## src/rtl/prog_loader_pkg.sv

```systemverilog
// Shared definitions for the program loader: processor mode encodings,
// frame width and the loader state type.
package prog_loader_pkg;

  localparam int unsigned FRAME_W = 12;

  localparam logic [1:0] CMD_NONE = 2'b00;
  localparam logic [1:0] CMD_ICS  = 2'b01;
  localparam logic [1:0] CMD_DCS  = 2'b10;
  localparam logic [1:0] CMD_RUN  = 2'b11;

  typedef enum logic [2:0] {
    ST_IDLE,
    ST_SHIFT,
    ST_GAP,
    ST_RUN_START,
    ST_RUN_WAIT
  } state_t;

endpackage

```

## src/rtl/frame_serializer.sv

```systemverilog
// 12-bit LSB-first shift register with a bit counter; last flags the final bit.
module frame_serializer
  import prog_loader_pkg::*;
(
  input  logic               clk,
  input  logic               rst,
  input  logic               load,
  input  logic               shift,
  input  logic [FRAME_W-1:0] word,
  output logic               bit_out,
  output logic               last
);

  logic [FRAME_W-1:0] sreg;
  logic [3:0]         bit_cnt;

  // Load a new word or advance one bit toward the LSB.
  always_ff @(posedge clk) begin
    if (rst) begin
      sreg    <= '0;
      bit_cnt <= '0;
    end else if (load) begin
      sreg    <= word;
      bit_cnt <= '0;
    end else if (shift) begin
      sreg    <= {1'b0, sreg[FRAME_W-1:1]};
      bit_cnt <= bit_cnt + 4'd1;
    end
  end

  assign bit_out = sreg[0];
  assign last    = (bit_cnt == 4'(FRAME_W - 1));

endmodule

```

## src/rtl/prog_loader.sv

```systemverilog
// Host-to-processor program loader: serializes cache frames over cmd/mosi
// and supervises program runs with a completion/timeout watchdog.
module prog_loader
  import prog_loader_pkg::*;
#(
  parameter int unsigned RUN_TIMEOUT = 1023,
  parameter int unsigned GAP_CYCLES  = 1
) (
  input  logic       clk,
  input  logic       rst,
  input  logic       frame_valid,
  output logic       frame_ready,
  input  logic       frame_is_data,
  input  logic [3:0] frame_addr,
  input  logic [7:0] frame_data,
  input  logic       run_req,
  input  logic       proc_done,
  output logic [1:0] cmd,
  output logic       mosi,
  output logic       busy,
  output logic       run_done,
  output logic       run_timeout
);

  localparam logic [15:0] TO_LAST  = 16'(RUN_TIMEOUT - 1);
  localparam logic [15:0] GAP_LAST = 16'(GAP_CYCLES - 1);

  state_t      state;
  logic        is_data;
  logic [15:0] cnt;
  logic        handshake;
  logic        timeout_hit;
  logic        ser_bit;
  logic        ser_last;

  assign frame_ready = (state == ST_IDLE) && !rst;
  assign handshake   = frame_valid && frame_ready;
  assign timeout_hit = (cnt == TO_LAST);
  assign busy        = (state != ST_IDLE);

  frame_serializer u_ser (
    .clk     (clk),
    .rst     (rst),
    .load    (handshake),
    .shift   (state == ST_SHIFT),
    .word    ({frame_data, frame_addr}),
    .bit_out (ser_bit),
    .last    (ser_last)
  );

  // Loader sequencing; cnt is shared between the gap timer and the run watchdog.
  always_ff @(posedge clk) begin
    if (rst) begin
      state   <= ST_IDLE;
      is_data <= 1'b0;
      cnt     <= '0;
    end else begin
      unique case (state)
        ST_IDLE: begin
          if (frame_valid) begin
            is_data <= frame_is_data;
            state   <= ST_SHIFT;
          end else if (run_req) begin
            state <= ST_RUN_START;
          end
        end
        ST_SHIFT: begin
          if (ser_last) begin
            state <= ST_GAP;
            cnt   <= '0;
          end
        end
        ST_GAP: begin
          if (cnt == GAP_LAST) state <= ST_IDLE;
          else                 cnt   <= cnt + 16'd1;
        end
        ST_RUN_START: begin
          state <= ST_RUN_WAIT;
          cnt   <= '0;
        end
        ST_RUN_WAIT: begin
          if (proc_done) begin
            state <= ST_IDLE;
          end else if (timeout_hit) begin
            state <= ST_GAP;
            cnt   <= '0;
          end else begin
            cnt <= cnt + 16'd1;
          end
        end
        default: state <= ST_IDLE;
      endcase
    end
  end

  // Mode lines and pulses; RUN_WAIT drops cmd the same cycle done/timeout occurs.
  always_comb begin
    cmd         = CMD_NONE;
    mosi        = 1'b0;
    run_done    = 1'b0;
    run_timeout = 1'b0;
    unique case (state)
      ST_SHIFT: begin
        cmd  = is_data ? CMD_DCS : CMD_ICS;
        mosi = ser_bit;
      end
      ST_RUN_START: cmd = CMD_RUN;
      ST_RUN_WAIT: begin
        if (proc_done)        run_done    = 1'b1;
        else if (timeout_hit) run_timeout = 1'b1;
        else                  cmd         = CMD_RUN;
      end
      default: ;
    endcase
  end

endmodule

```

## config.mk

```make
export PLATFORM = ihp-sg13g2
export DESIGN_NAME = prog_loader
export DESIGN_NICKNAME = d
export VERILOG_FILES = /design/src/rtl/prog_loader_pkg.sv /design/src/rtl/frame_serializer.sv /design/src/rtl/prog_loader.sv
export SDC_FILE = /design/constraint.sdc
export NUM_CORES = 1
export LEC_CHECK = 0
export ABC_AREA = 1
export CAP_MARGIN = 20
export CORE_MARGIN = 35
export CORE_UTILIZATION = 41
export CTS_CLUSTER_DIAMETER = 60
export DETAILED_ROUTE_END_ITERATION = 12
export DONT_BUFFER_PORTS = 1
export GPL_ROUTABILITY_DRIVEN = 0
export PLACE_DENSITY = 0.57
export SLEW_MARGIN = 10
export SYNTH_ARGS = -nofsm -noshare
export SYNTH_HDL_FRONTEND = slang
export SYNTH_SLANG_ARGS = --single-unit
```

## constraint.sdc

```tcl
create_clock -name clk -period 1 [get_ports clk]
set_input_delay 0.2 -clock clk [delete_from_list [all_inputs] [get_ports clk]]
set_output_delay 0.2 -clock clk [all_outputs]
set_load 0.005 [all_outputs]
```

Word-level counts from Yosys, hierarchy flattened

Index checks and enable logic that the tools add are counted.

Equality and inequality tests: 12
Add/subtract/negate cells: 2
Mux-type cells: 24
Reductions and logical operators: 12

Operators by type and width:

| kind                    | count |
|---|---|
| $mux W16                | 4 |
| $pmux W16 S4            | 1 |
| $mux W12                | 2 |
| $mux W3                 | 6 |
| $add A16 B1 Y16 const B | 1 |
| $eq A16 B10 Y1 const B  | 1 |
| $logic_not A16 Y1       | 1 |
| $pmux W3 S5             | 1 |
| $ne A2 B2 Y1 const B    | 4 |
| $reduce_and A4 Y1       | 2 |
| $eq A3 B2 Y1 const B    | 2 |
| $mux W1                 | 6 |
| $mux W2                 | 3 |
| $ne A3 B3 Y1 const B    | 2 |
| $pmux W2 S3             | 1 |
| $add A4 B1 Y4 const B   | 1 |
| $eq A4 B4 Y1 const B    | 1 |
| $reduce_bool A4 Y1      | 1 |
| $eq A3 B1 Y1 const B    | 1 |
| $eq A3 B3 Y1 const B    | 1 |
| $logic_not A3 Y1        | 1 |
| $reduce_bool A3 Y1      | 1 |
| $logic_and A1 B1 Y1     | 2 |
| $reduce_and A2 Y1       | 1 |
| 3 further kinds         | 3 |

Bits of input ports: 18
Register bits after elaboration: 36
Word-level logic and storage cells: 55

Depth between registers and ports, before layout

Gate-level depths: netlist of the first run.

Depth in word-level cells: 4
Mapped depth: 12

Hierarchy

From an unflattened synthesis of the first run, not the netlist that was laid out.

Cell total of the unflattened synthesis: 270
Area, all modules: 3739.4 µm²

Modules (own cells, without submodules):

| module           | cells each | seq. area each (µm²) | instances | area an instance (µm²) |
|---|---|---|---|---|
| prog_loader      | 172        | 979.8                | 1         | 2233.5 |
| frame_serializer | 98         | 783.8                | 1         | 1505.9 |

Least setup slack after synthesis of the first run

OpenSTA, ideal clock, no wires.

Kind: reg-to-reg
Start point: register state[0]
End point: register cnt[7]
Slack: -0.040 ns
Data required time: 0.880 ns
Cell stages (with the launch flop): 11
Data arrival time: 0.920 ns
Setup time: 0.120 ns
Path buffers: 0
Cells stage by stage: dfrbpq_1 inv_2 nor2_2 nand2_2 a21oi_2 nor2_2 nand2_2 nor2_1 nor2_2 nand2b_1 nor2_1

Cells in the longest elaborated chain, start to end: 3
Elaborated cells on any way between the ends: 10

Ends and longest elaborated chain:

| element                                                             | RTL line          | text |
|---|---|---|
| from (decl)                                                         | prog_loader.sv:28 | `state_t state;` |
| from (signal assigned)                                              | prog_loader.sv:54 | `state <= ST_IDLE;` |
| from (signal assigned)                                              | prog_loader.sv:62 | `state <= ST_SHIFT;` |
| from (signal assigned)                                              | prog_loader.sv:64 | `state <= ST_RUN_START;` |
| $eq A3 B3 Y1, or another cell as far along                          | prog_loader.sv:58 | `unique case (state)` |
| $reduce_bool A4 Y1 (no line) / $ne A2 B2 Y1 (equally long branches) | --                |  |
| $reduce_and A4 Y1 (no line)                                         | --                |  |
| to (signal assigned)                                                | prog_loader.sv:75 | `else cnt <= cnt + 16'd1;` |
| to (signal assigned)                                                | prog_loader.sv:88 | `cnt <= cnt + 16'd1;` |
| to (decl)                                                           | prog_loader.sv:30 | `logic [15:0] cnt;` |

Parallel ways exist; a longest one is shown, timed or not.
A chain may end at the register's enable or synchronous reset.

Final worst setup path of the first run

Start point: register cnt[10]
End point: output port cmd[0]

Cells in the longest elaborated chain, start to end: 4

Ends and longest elaborated chain:

| element        | RTL line           | text |
|---|---|---|
| $eq A16 B10 Y1 | prog_loader.sv:38  | `assign timeout_hit = (cnt == TO_LAST);` |
| $mux W2        | prog_loader.sv:110 | `else if (timeout_hit) run_timeout = 1'b1;` |
| $mux W2        | prog_loader.sv:109 | `if (proc_done) run_done = 1'b1;` |
| $pmux W2 S3    | prog_loader.sv:102 | `unique case (state)` |
| to (decl)      | prog_loader.sv:18  | `output logic [1:0] cmd,` |

Every way passes these cells.

==> results of run 1 <==
-- timing repair --
action / 4_1_cts / 5_1_grt
endpoints found under the hold margin: 0 / 1
pin swaps: 16 / 35
setup endpoints to repair: 38 / 42
setup buffers: 32 / 11
hold buffers: 0 / 2
resized for setup: 59 / 62
-- sequential cells by signal, summed over array words and instances (netlist names) --
register and cells:
is_data 1, cnt 16, state 3, u_ser.bit_cnt 4, u_ser.sreg 12
-- placed cells by master, fill, tap and decap left out, types with 12 or more instances in the layout --
master     n
nand2_2   25
tiehi     36
buf_2     16
dfrbpq_1  21
nor3_2    14
inv_1     26
nor2_1    25
nand2_1   19
nor2_2    25
buf_1     83
buf_8     12
dfrbpq_2  15
-- layer usage --
layer | GRT usage | vias to the layer above
Metal4 | 0 | 0
Metal1 | - | 1135
Metal3 | 0.0655 | 20
Metal5 | 0 | -
Metal2 | 0.0940 | 830
-- worst register-to-register path: cells and delay by family (launching register included) --
| family | cells | stage delay [ps] |
|---|---|---|
| flip-flops | 1 | 190 |
| buffers and inverters | 4 | 310 |
| AND/OR/NAND/NOR | 11 | 650 |
-- cells by family (layout without fill, tap and decap cells) --
| logic type | Yosys count | count (layout) | share of synthesized area |
|---|---|---|---|
| AO/OA/AOI/OAI | 37 | 37 | 0.103 |
| AND/OR/NAND/NOR | 141 | 141 | 0.338 |
| other | 1 | 36 | 0.00201 |
| flip-flops | 36 | 36 | 0.488 |
| buffers and inverters | 38 | 163 | 0.0622 |
| XOR/XNOR | 2 | 2 | 0.00802 |
-- layout make-up --
class                      count  area [sq um]
fill                         447          2950
clock inverter                 4          21.8
sequential                    36          1790
tie                           36           261
timing repair buffer         114          1190
inverter                      33           218
clock buffer                  12           152
multi-input combinational    180          1910
-- through the flow --
stage | worst slack [ps] | area (sq um) | instances | TNS [ps] | util
after floorplan | -18.9 | 3880 | 290 | -125 | -
after detailed placement | -178 | 4430 | 357 | -2770 | 0.522
after global placement | -165 | 4430 | 357 | -2750 | 0.522
after CTS | -294 | 5130 | 405 | -4800 | 0.604
final | -275 | 5540 | 415 | -6340 | 0.653
after global routing | -393 | 5540 | 415 | -9560 | 0.653
-- worst paths after layout --
path | to | slack (ps) | depth (start not counted)
worst min-delay path | u_ser.sreg[4] | 20 | 1
worst min register to register | u_ser.sreg[6] | 300 | 2
worst max-delay path | cmd[0] | -270 | 6
worst max register to register | cnt[7] | -250 | 15
-- power breakdown --
group / internal (mW) / switching, mW / total, mW
clock network: 0.375 / 0.355 / 0.730
registers: 2.16 / 0.0690 / 2.23
logic: 1.17 / 0.990 / 2.16
==> results.toml, run 1 <==
[routing]
via_count = 1985
drt-total-wl_mm = 7.86
dr.pass1.iters = 4
vias_per_cell = 4.78
wl_per_cell_um = 18.9
wl_metal4_um = 87
drc = 0
top_layer = "Metal4"
first_iter_violations = 87
ant_nets = 0
wl_metal3_mm = 3.33
wl_metal2_mm = 4.44

[sta]
setup_viol = 40
worst_pin_slew_ps = 192
drv_fanout = 0
relSlewSlack = 0.923
rsz0062_at_grt = "true"
max_freq_ghz = 0.784
skew_ps = 6.85
setup_ws_ps = -275
hold_viol = 0
drv_slew = 0
min_period_ps = 1270
period_share = 1.27
hold_slack_ps = 20.1

[setup_path]
path_class = "flip-flop to output port"
path_delay_family = "simple AND/OR/NAND/NOR gates"
crit_start = "cnt[10]"
path_max_fanout = 3
startpoint_type = "flip-flop"
worst-path-buf-inv = 1
crit_required_ps = 800
slowest_stage = "dfrbpq_2"
path_cells = "nor2_2, buf_1, nand3_1, nand2b_2, a22oi_1, o21ai_1"
worstSetupEndpointType = "output port"
critPathMaxStageDelay_ps = 190
r2r-start = "cnt[14]"
arrival_ps = 1070

[cts]
max-clock-path-buffers = 2
htree_levels = 3
cts.clk_slew.worst_paths_ps = 50
cts_tree = "built"
cts-root-buf = "buf_4"
clk_latency_ps = 230
clock-sinks = 36
cts-buffers-inserted = 9

[floorplanning]
start_util = 0.426
coreArea_sq_um = 8490
die_x_um = 164
num_io_pins = 25
die_area_sq_um = 26900
std_cell_rows = 24
die_y_um = 164
tap_cells = 0

[synthesis]
synth_flop_cell = "dfrbpq_1"
yosysTopAreaCell = "dfrbpq_1"
synth.avg_cell_area_sq_um = 14.2
synth.most_common_cell = "nor2_1"
synth_top_area_share = 0.488
ys_warn_count = 1
syn-instance-count = 255
yosys-top-cells-area = "dfrbpq_1, nor2_1, nand2_1"
ys_top_cells_by_count = "nor2_1, nand2_1, dfrbpq_1"
syn_area_sq_um = 3620
synth_seq_cells = 36
synth_cell_type_count = 25
ys_seq_area_frac = 0.488

[pwr]
fin_total_pwr_mw = 5.12
powerDensity_nw_per_um2 = 923
cellLeakagePower_nw = 218
vdd_drop_max_mv = 13.1

[hold_path]
hold_path_startpoint = "rst"
worstHoldPathType = "input port to flip-flop"

[layout]
nets = 428
drive_above_1_share = 0.369
antenna_cells = 0
area_growth_pct = 53.2

[place]
port_buffers = 0
dp_hpwl_mm = 5.38

[run]
drv_cap = 0

[grt]
grt_pass1_vias = 2035
grt_max_degree = 22
grt_pass1_wl_mm = 11.8
grt-ovfl-total = 0
antenna_found_initial = 0
grt_usage = 0.0392

[status]
status = "finished with violations"
violations = "negative setup slack"
Power figures use the tool's default switching activity.
==> inputs of run 2 (changes only) <==
==> constraint.sdc (replaced) <==
create_clock -name clk -period 1 [get_ports clk]
set_input_delay 0.2 -clock clk [delete_from_list [all_inputs] [get_ports clk]]
set_output_delay 0.2 -clock clk [all_outputs]
set_load 0.01 [all_outputs]
==> run 2 against run 1 <==
Compared with the run above: the flow still finishes with violations (negative setup slack); combinational power up 8%; maximum frequency decreased by 3.6%; cell count increased by 1.4%; first-iteration DRC count rose by 13%; sequential power is essentially flat; setup slack got worse by 48 ps; sequential cell count did not move; clock-buffer cell count unchanged; worst hold slack worse by 0.95 ps; global-route usage increased by 0.23 points; utilization is 1.6 points higher; critical path type unchanged; critical endpoint is now cmd[1].
==> results.toml, run 2 (synthesized netlist as in run 1, its figures left out) <==
[setup_path]
crit_required_ps = 800
r2r-end = "cnt[5]"
worstSetupEndpointType = "output port"
arrival_ps = 1120
slowest_stage = "dfrbpq_2"
rrSetupSlack_ps = -290
path_class = "flip-flop to output port"
path_max_fanout = 3
startpoint_type = "flip-flop"
r2r-start = "state[2]"
critPathMaxStageDelay_ps = 190
rr_worst_depth = 13
path_cells = "nor2_2, buf_1, nand3_1, nand2b_2, a22oi_1, o21ai_1"

[pwr]
switching_share = 0.281
vdd_drop_max_mv = 15.6
powerDensity_nw_per_um2 = 937
p_sw_mw = 1.50
intPower_mw = 3.82
pwr-share-comb = 0.438
pwr-share-clk = 0.141
fin_total_pwr_mw = 5.32
seqPwrFrac = 0.421
cellLeakagePower_nw = 211

[sta]
worst_pin_slew_ps = 184
max_freq_ghz = 0.756
hold_viol = 0
skew_ps = 3.82
relSlewSlack = 0.927
setup_ws_ps = -323
drv_fanout = 0
drv_slew = 0
period_share = 1.32
finalSetupTns_ps = -8070
min_period_ps = 1320
setup_viol = 42
rsz0062_at_grt = "true"
hold_slack_ps = 19.2

[cts]
clock-sinks = 36
cts-buffers-inserted = 9
htree_levels = 3
clk_latency_ps = 230
cts.clk_slew.worst_paths_ps = 40
max-clock-path-buffers = 2
cts-root-buf = "buf_4"
cts_tree = "built"

[routing]
drt-total-wl_mm = 8.25
dr.pass1.iters = 4
wl_per_cell_um = 19.6
via_count = 2024
vias_per_cell = 4.81
first_iter_violations = 98
ant_nets = 0
drc = 0

[status]
violations = "negative setup slack"
status = "finished with violations"

[floorplanning]
coreArea_sq_um = 8490
die_x_um = 164
start_util = 0.426
num_io_pins = 25
die_area_sq_um = 26900
std_cell_rows = 24
die_y_um = 164
tap_cells = 0

[run]
drv_cap = 0

[place]
pre_cts_slack_ps = -170
place_inst = 362
dp_hpwl_mm = 5.43
post_dp_cell_area_sq_um = 4470
port_buffers = 0

[layout]
nets = 434
fin_cells = 421
regMostFlops = "cnt"
antenna_cells = 0
fill_cells = 442
area_growth_pct = 57.0
mostFrequentLayoutCells = "buf_1, tiehi, nand2_2, nor2_2, nor2_1"
largest_reg_flops = 16
postLayoutCoreUtil = 0.669
final_area_sq_um = 5680
largestRegisters = "cnt: 16 flops, u_ser.sreg: 12 flops, u_ser.bit_cnt: 4 flops"
drive_above_1_share = 0.399
final_common_cell = "buf_1"

[hold_path]
whs_path_depth = 1
whs_endpoint = "u_ser.sreg[11]"
hold_path_startpoint = "rst"
worstHoldPathType = "input port to flip-flop"

[grt]
grt_max_degree = 22
grt-ovfl-total = 0
grt_usage = 0.0415
grt_pass1_wl_mm = 12.4
grt_pass1_vias = 2074
antenna_found_initial = 0
## run 2: changes by cell type in the layout (fill, tap and decap cells not counted), sizes merged
cell / delta
dlygate4sd3: -2
buf: +8
## run 2: worst max-delay path, delay by kind of cell (launching register included)
family	cells	cell delay [ps]
AO/OA/AOI/OAI	2	310
buffers and inverters	1	90
flip-flops	1	190
AND/OR/NAND/NOR	3	310
## run 2: how the worst max path moves through the flow
| stage | end | from | slack (ps) | cells past startpoint |
|---|---|---|---|---|
| after floorplan | cnt[7] | state[1] | -20 | 10 |
| after global placement | cnt[9] | cnt[2] | -160 | 11 |
| after detailed placement | cnt[7] | u_ser.bit_cnt[0] | -170 | 11 |
| after CTS | cmd[0] | cnt[11] | -330 | 6 |
| after global routing | cmd[0] | cnt[4] | -460 | 6 |
| final | cmd[1] | cnt[10] | -320 | 6 |
## run 2: power by group through the flow
stage / clock network, mW / logic (mW) / registers (mW)
after floorplan: 0 / 0.716 / 2.25
after global placement: 0 / 1.22 / 2.26
after detailed placement: 0 / 1.23 / 2.26
after CTS: 0.771 / 1.80 / 2.23
after global routing: 0.835 / 2.51 / 2.25
final: 0.749 / 2.33 / 2.24
## run 2: routing by layer
metal	up-vias	global-route usage	wire, um
Metal5	-	0	0
Metal4	0	0	180
Metal3	27	0.0650	3370
Metal2	849	0.105	4690
Metal1	1148	-	-
## run 2: area by class of cell
type                       count  area (sq um)  share of cell area
multi-input combinational    180          1920               0.338
sequential                    36          1790               0.315
timing repair buffer         120          1310               0.230
tie                           36           261              0.0460
inverter                      33           230              0.0406
clock buffer                  12           152              0.0268
clock inverter                 4          21.8             0.00383
## run 2: timing repair
action / CTS / global route
endpoints found under the setup margin: 39 / 43
resized for setup: 73 / 73
cloned: 0 / 0
hold buffers: 0 / 0
setup buffers: 39 / 22
endpoints found under the hold margin: 0 / 0
pin swaps: 24 / 37
==> inputs of run 3 (changes only) <==
--- a/config.mk
+++ b/config.mk
@@ -18,3 +18,4 @@
 export SYNTH_ARGS = -nofsm -noshare
 export SYNTH_HDL_FRONTEND = slang
 export SYNTH_SLANG_ARGS = --single-unit
+export TNS_END_PERCENT = 30
==> run 3 against run 2 <==
Compared with the run above: the flow still finishes with violations (negative setup slack); via count shrank 4.7%; clock-buffer cell count shrank 1; sequential power is essentially flat; combinational power fell by 30%; utilization fell by 5.9 points; critical path type unchanged; highest routed layer unchanged.
==> results.toml, run 3 (synthesized netlist as in run 1, its figures left out) <==
[status]
status = "finished with violations"
violations = "negative setup slack"

[floorplanning]
std_cell_rows = 24
num_io_pins = 25
tap_cells = 0
start_util = 0.426
die_x_um = 164
die_y_um = 164
die_area_sq_um = 26900
coreArea_sq_um = 8490

[place]
pre_cts_slack_ps = -194
dp_hpwl_mm = 5.51
port_buffers = 0
post_dp_cell_area_sq_um = 4480

[setup_path]
rr_worst_depth = 11
crit_start = "cnt[10]"
r2r-end = "state[1]"
path_class = "flip-flop to output port"
crit_required_ps = 800
worstSetupEndpointType = "output port"
path_max_fanout = 3
endpoint = "cmd[0]"
r2r-start = "state[2]"
arrival_ps = 1120
startpoint_type = "flip-flop"
rrSetupSlack_ps = -240

[cts]
clock-sinks = 36
cts-buffers-inserted = 9
clk_latency_ps = 230
max-clock-path-buffers = 2
cts-root-buf = "buf_4"
cts.clk_slew.worst_paths_ps = 50
htree_levels = 3
cts_hold_buf = 0
cts_tree = "built"

[layout]
nets = 418
drive_above_1_share = 0.332
postLayoutCoreUtil = 0.610
largest_reg_flops = 16
mostFrequentLayoutCells = "buf_1, tiehi, inv_1"
area_growth_pct = 43.2
fill_cells = 495
final_area_sq_um = 5180
regMostFlops = "cnt"
largestRegisters = "cnt: 16 flops, u_ser.sreg: 12 flops, u_ser.bit_cnt: 4 flops"
antenna_cells = 0
final_common_cell = "buf_1"

[routing]
drc = 0
dr.pass1.iters = 4
first_iter_violations = 120
wl_metal4_um = 102
ant_nets = 0
vias_per_cell = 4.77
wl_metal2_mm = 4.10
wl_per_cell_um = 18.8
wl_metal3_mm = 3.40
drt-total-wl_mm = 7.61
via_count = 1929

[pwr]
vdd_drop_max_mv = 9.94
cellLeakagePower_nw = 226
fin_total_pwr_mw = 4.59
powerDensity_nw_per_um2 = 887

[sta]
setup_viol = 42
hold_viol = 0
max_freq_ghz = 0.759
drv_fanout = 0
relSlewSlack = 0.911
drv_slew = 0
worst_pin_slew_ps = 223
setup_ws_ps = -318
skew_ps = 4.96
rsz0062_at_grt = "true"
min_period_ps = 1320
period_share = 1.32

[grt]
grt_pass1_vias = 2038
grt-ovfl-total = 0
grt_pass1_wl_mm = 11.9
antenna_found_initial = 0
grt_max_degree = 22
grt_usage = 0.0400

[run]
drv_cap = 0

[hold_path]
worstHoldPathType = "input port to flip-flop"
==> run 3: worst min-delay path by stage <==
stage / start / endpoint / slack, ps / cells past startpoint
floorplan: u_ser.sreg[11] / u_ser.sreg[11] / 280 / 2
global placement: rst / u_ser.sreg[2] / 270 / 1
detailed placement: rst / u_ser.sreg[6] / 270 / 1
CTS: rst / state[2] / 20 / 1
global route: rst / u_ser.sreg[2] / 7 / 1
finish: rst / state[2] / 20 / 1
==> run 3: metrics by stage <==
| step | instances | hold slack (ps) | setup TNS (ps) |
|---|---|---|---|
| 4_1_cts | 400 | 20.5 | -5910 |
| 3_3_place_gp | 364 | 268 | -3890 |
| 2_1_floorplan | 290 | 276 | -190 |
| 6_report | 404 | 23.9 | -6460 |
| 3_5_place_dp | 364 | 268 | -4430 |
| 5_1_grt | 404 | 7.15 | -10110 |
==> run 3: power by group <==
group | switching [mW] | internal [mW] | total (mW)
sequential | 0.0669 | 2.16 | 2.23
clock | 0.365 | 0.364 | 0.730
combinational | 0.850 | 0.785 | 1.63
==> run 3: layer usage <==
layer   track usage  vias to the layer above  share of wire
Metal5            0                        -              0
Metal4            0                        0          0.013
Metal3       0.0659                       16           0.45
Metal2       0.0974                      803           0.54
Metal1            -                     1110              -
==> run 3: worst max-delay path, stage by stage (launching register included) <==
cell      delay, ps
dfrbpq_1        190
nor2_2           70
buf_2            80
nand3_1          70
nand2b_2        130
a22oi_1         170
o21ai_1         180
==> run 3: area by class of cell <==
| type | instances | area, sq um | share of cell area |
|---|---|---|---|
| multi-input cells | 180 | 1840 | 0.355 |
| repair buffers | 104 | 925 | 0.179 |
| flip-flops and latches | 36 | 1790 | 0.345 |
| tie cells | 36 | 261 | 0.0504 |
| clock inverters | 4 | 21.8 | 0.00420 |
| clock buffers | 11 | 145 | 0.0280 |
| inverters | 33 | 200 | 0.0385 |
==> run 3: what timing repair did <==
action,CTS,global route
cloned,0,0
gates resized for setup,45,46
setup endpoints to repair,41,43
pin swaps,14,21
setup buffers,55,8
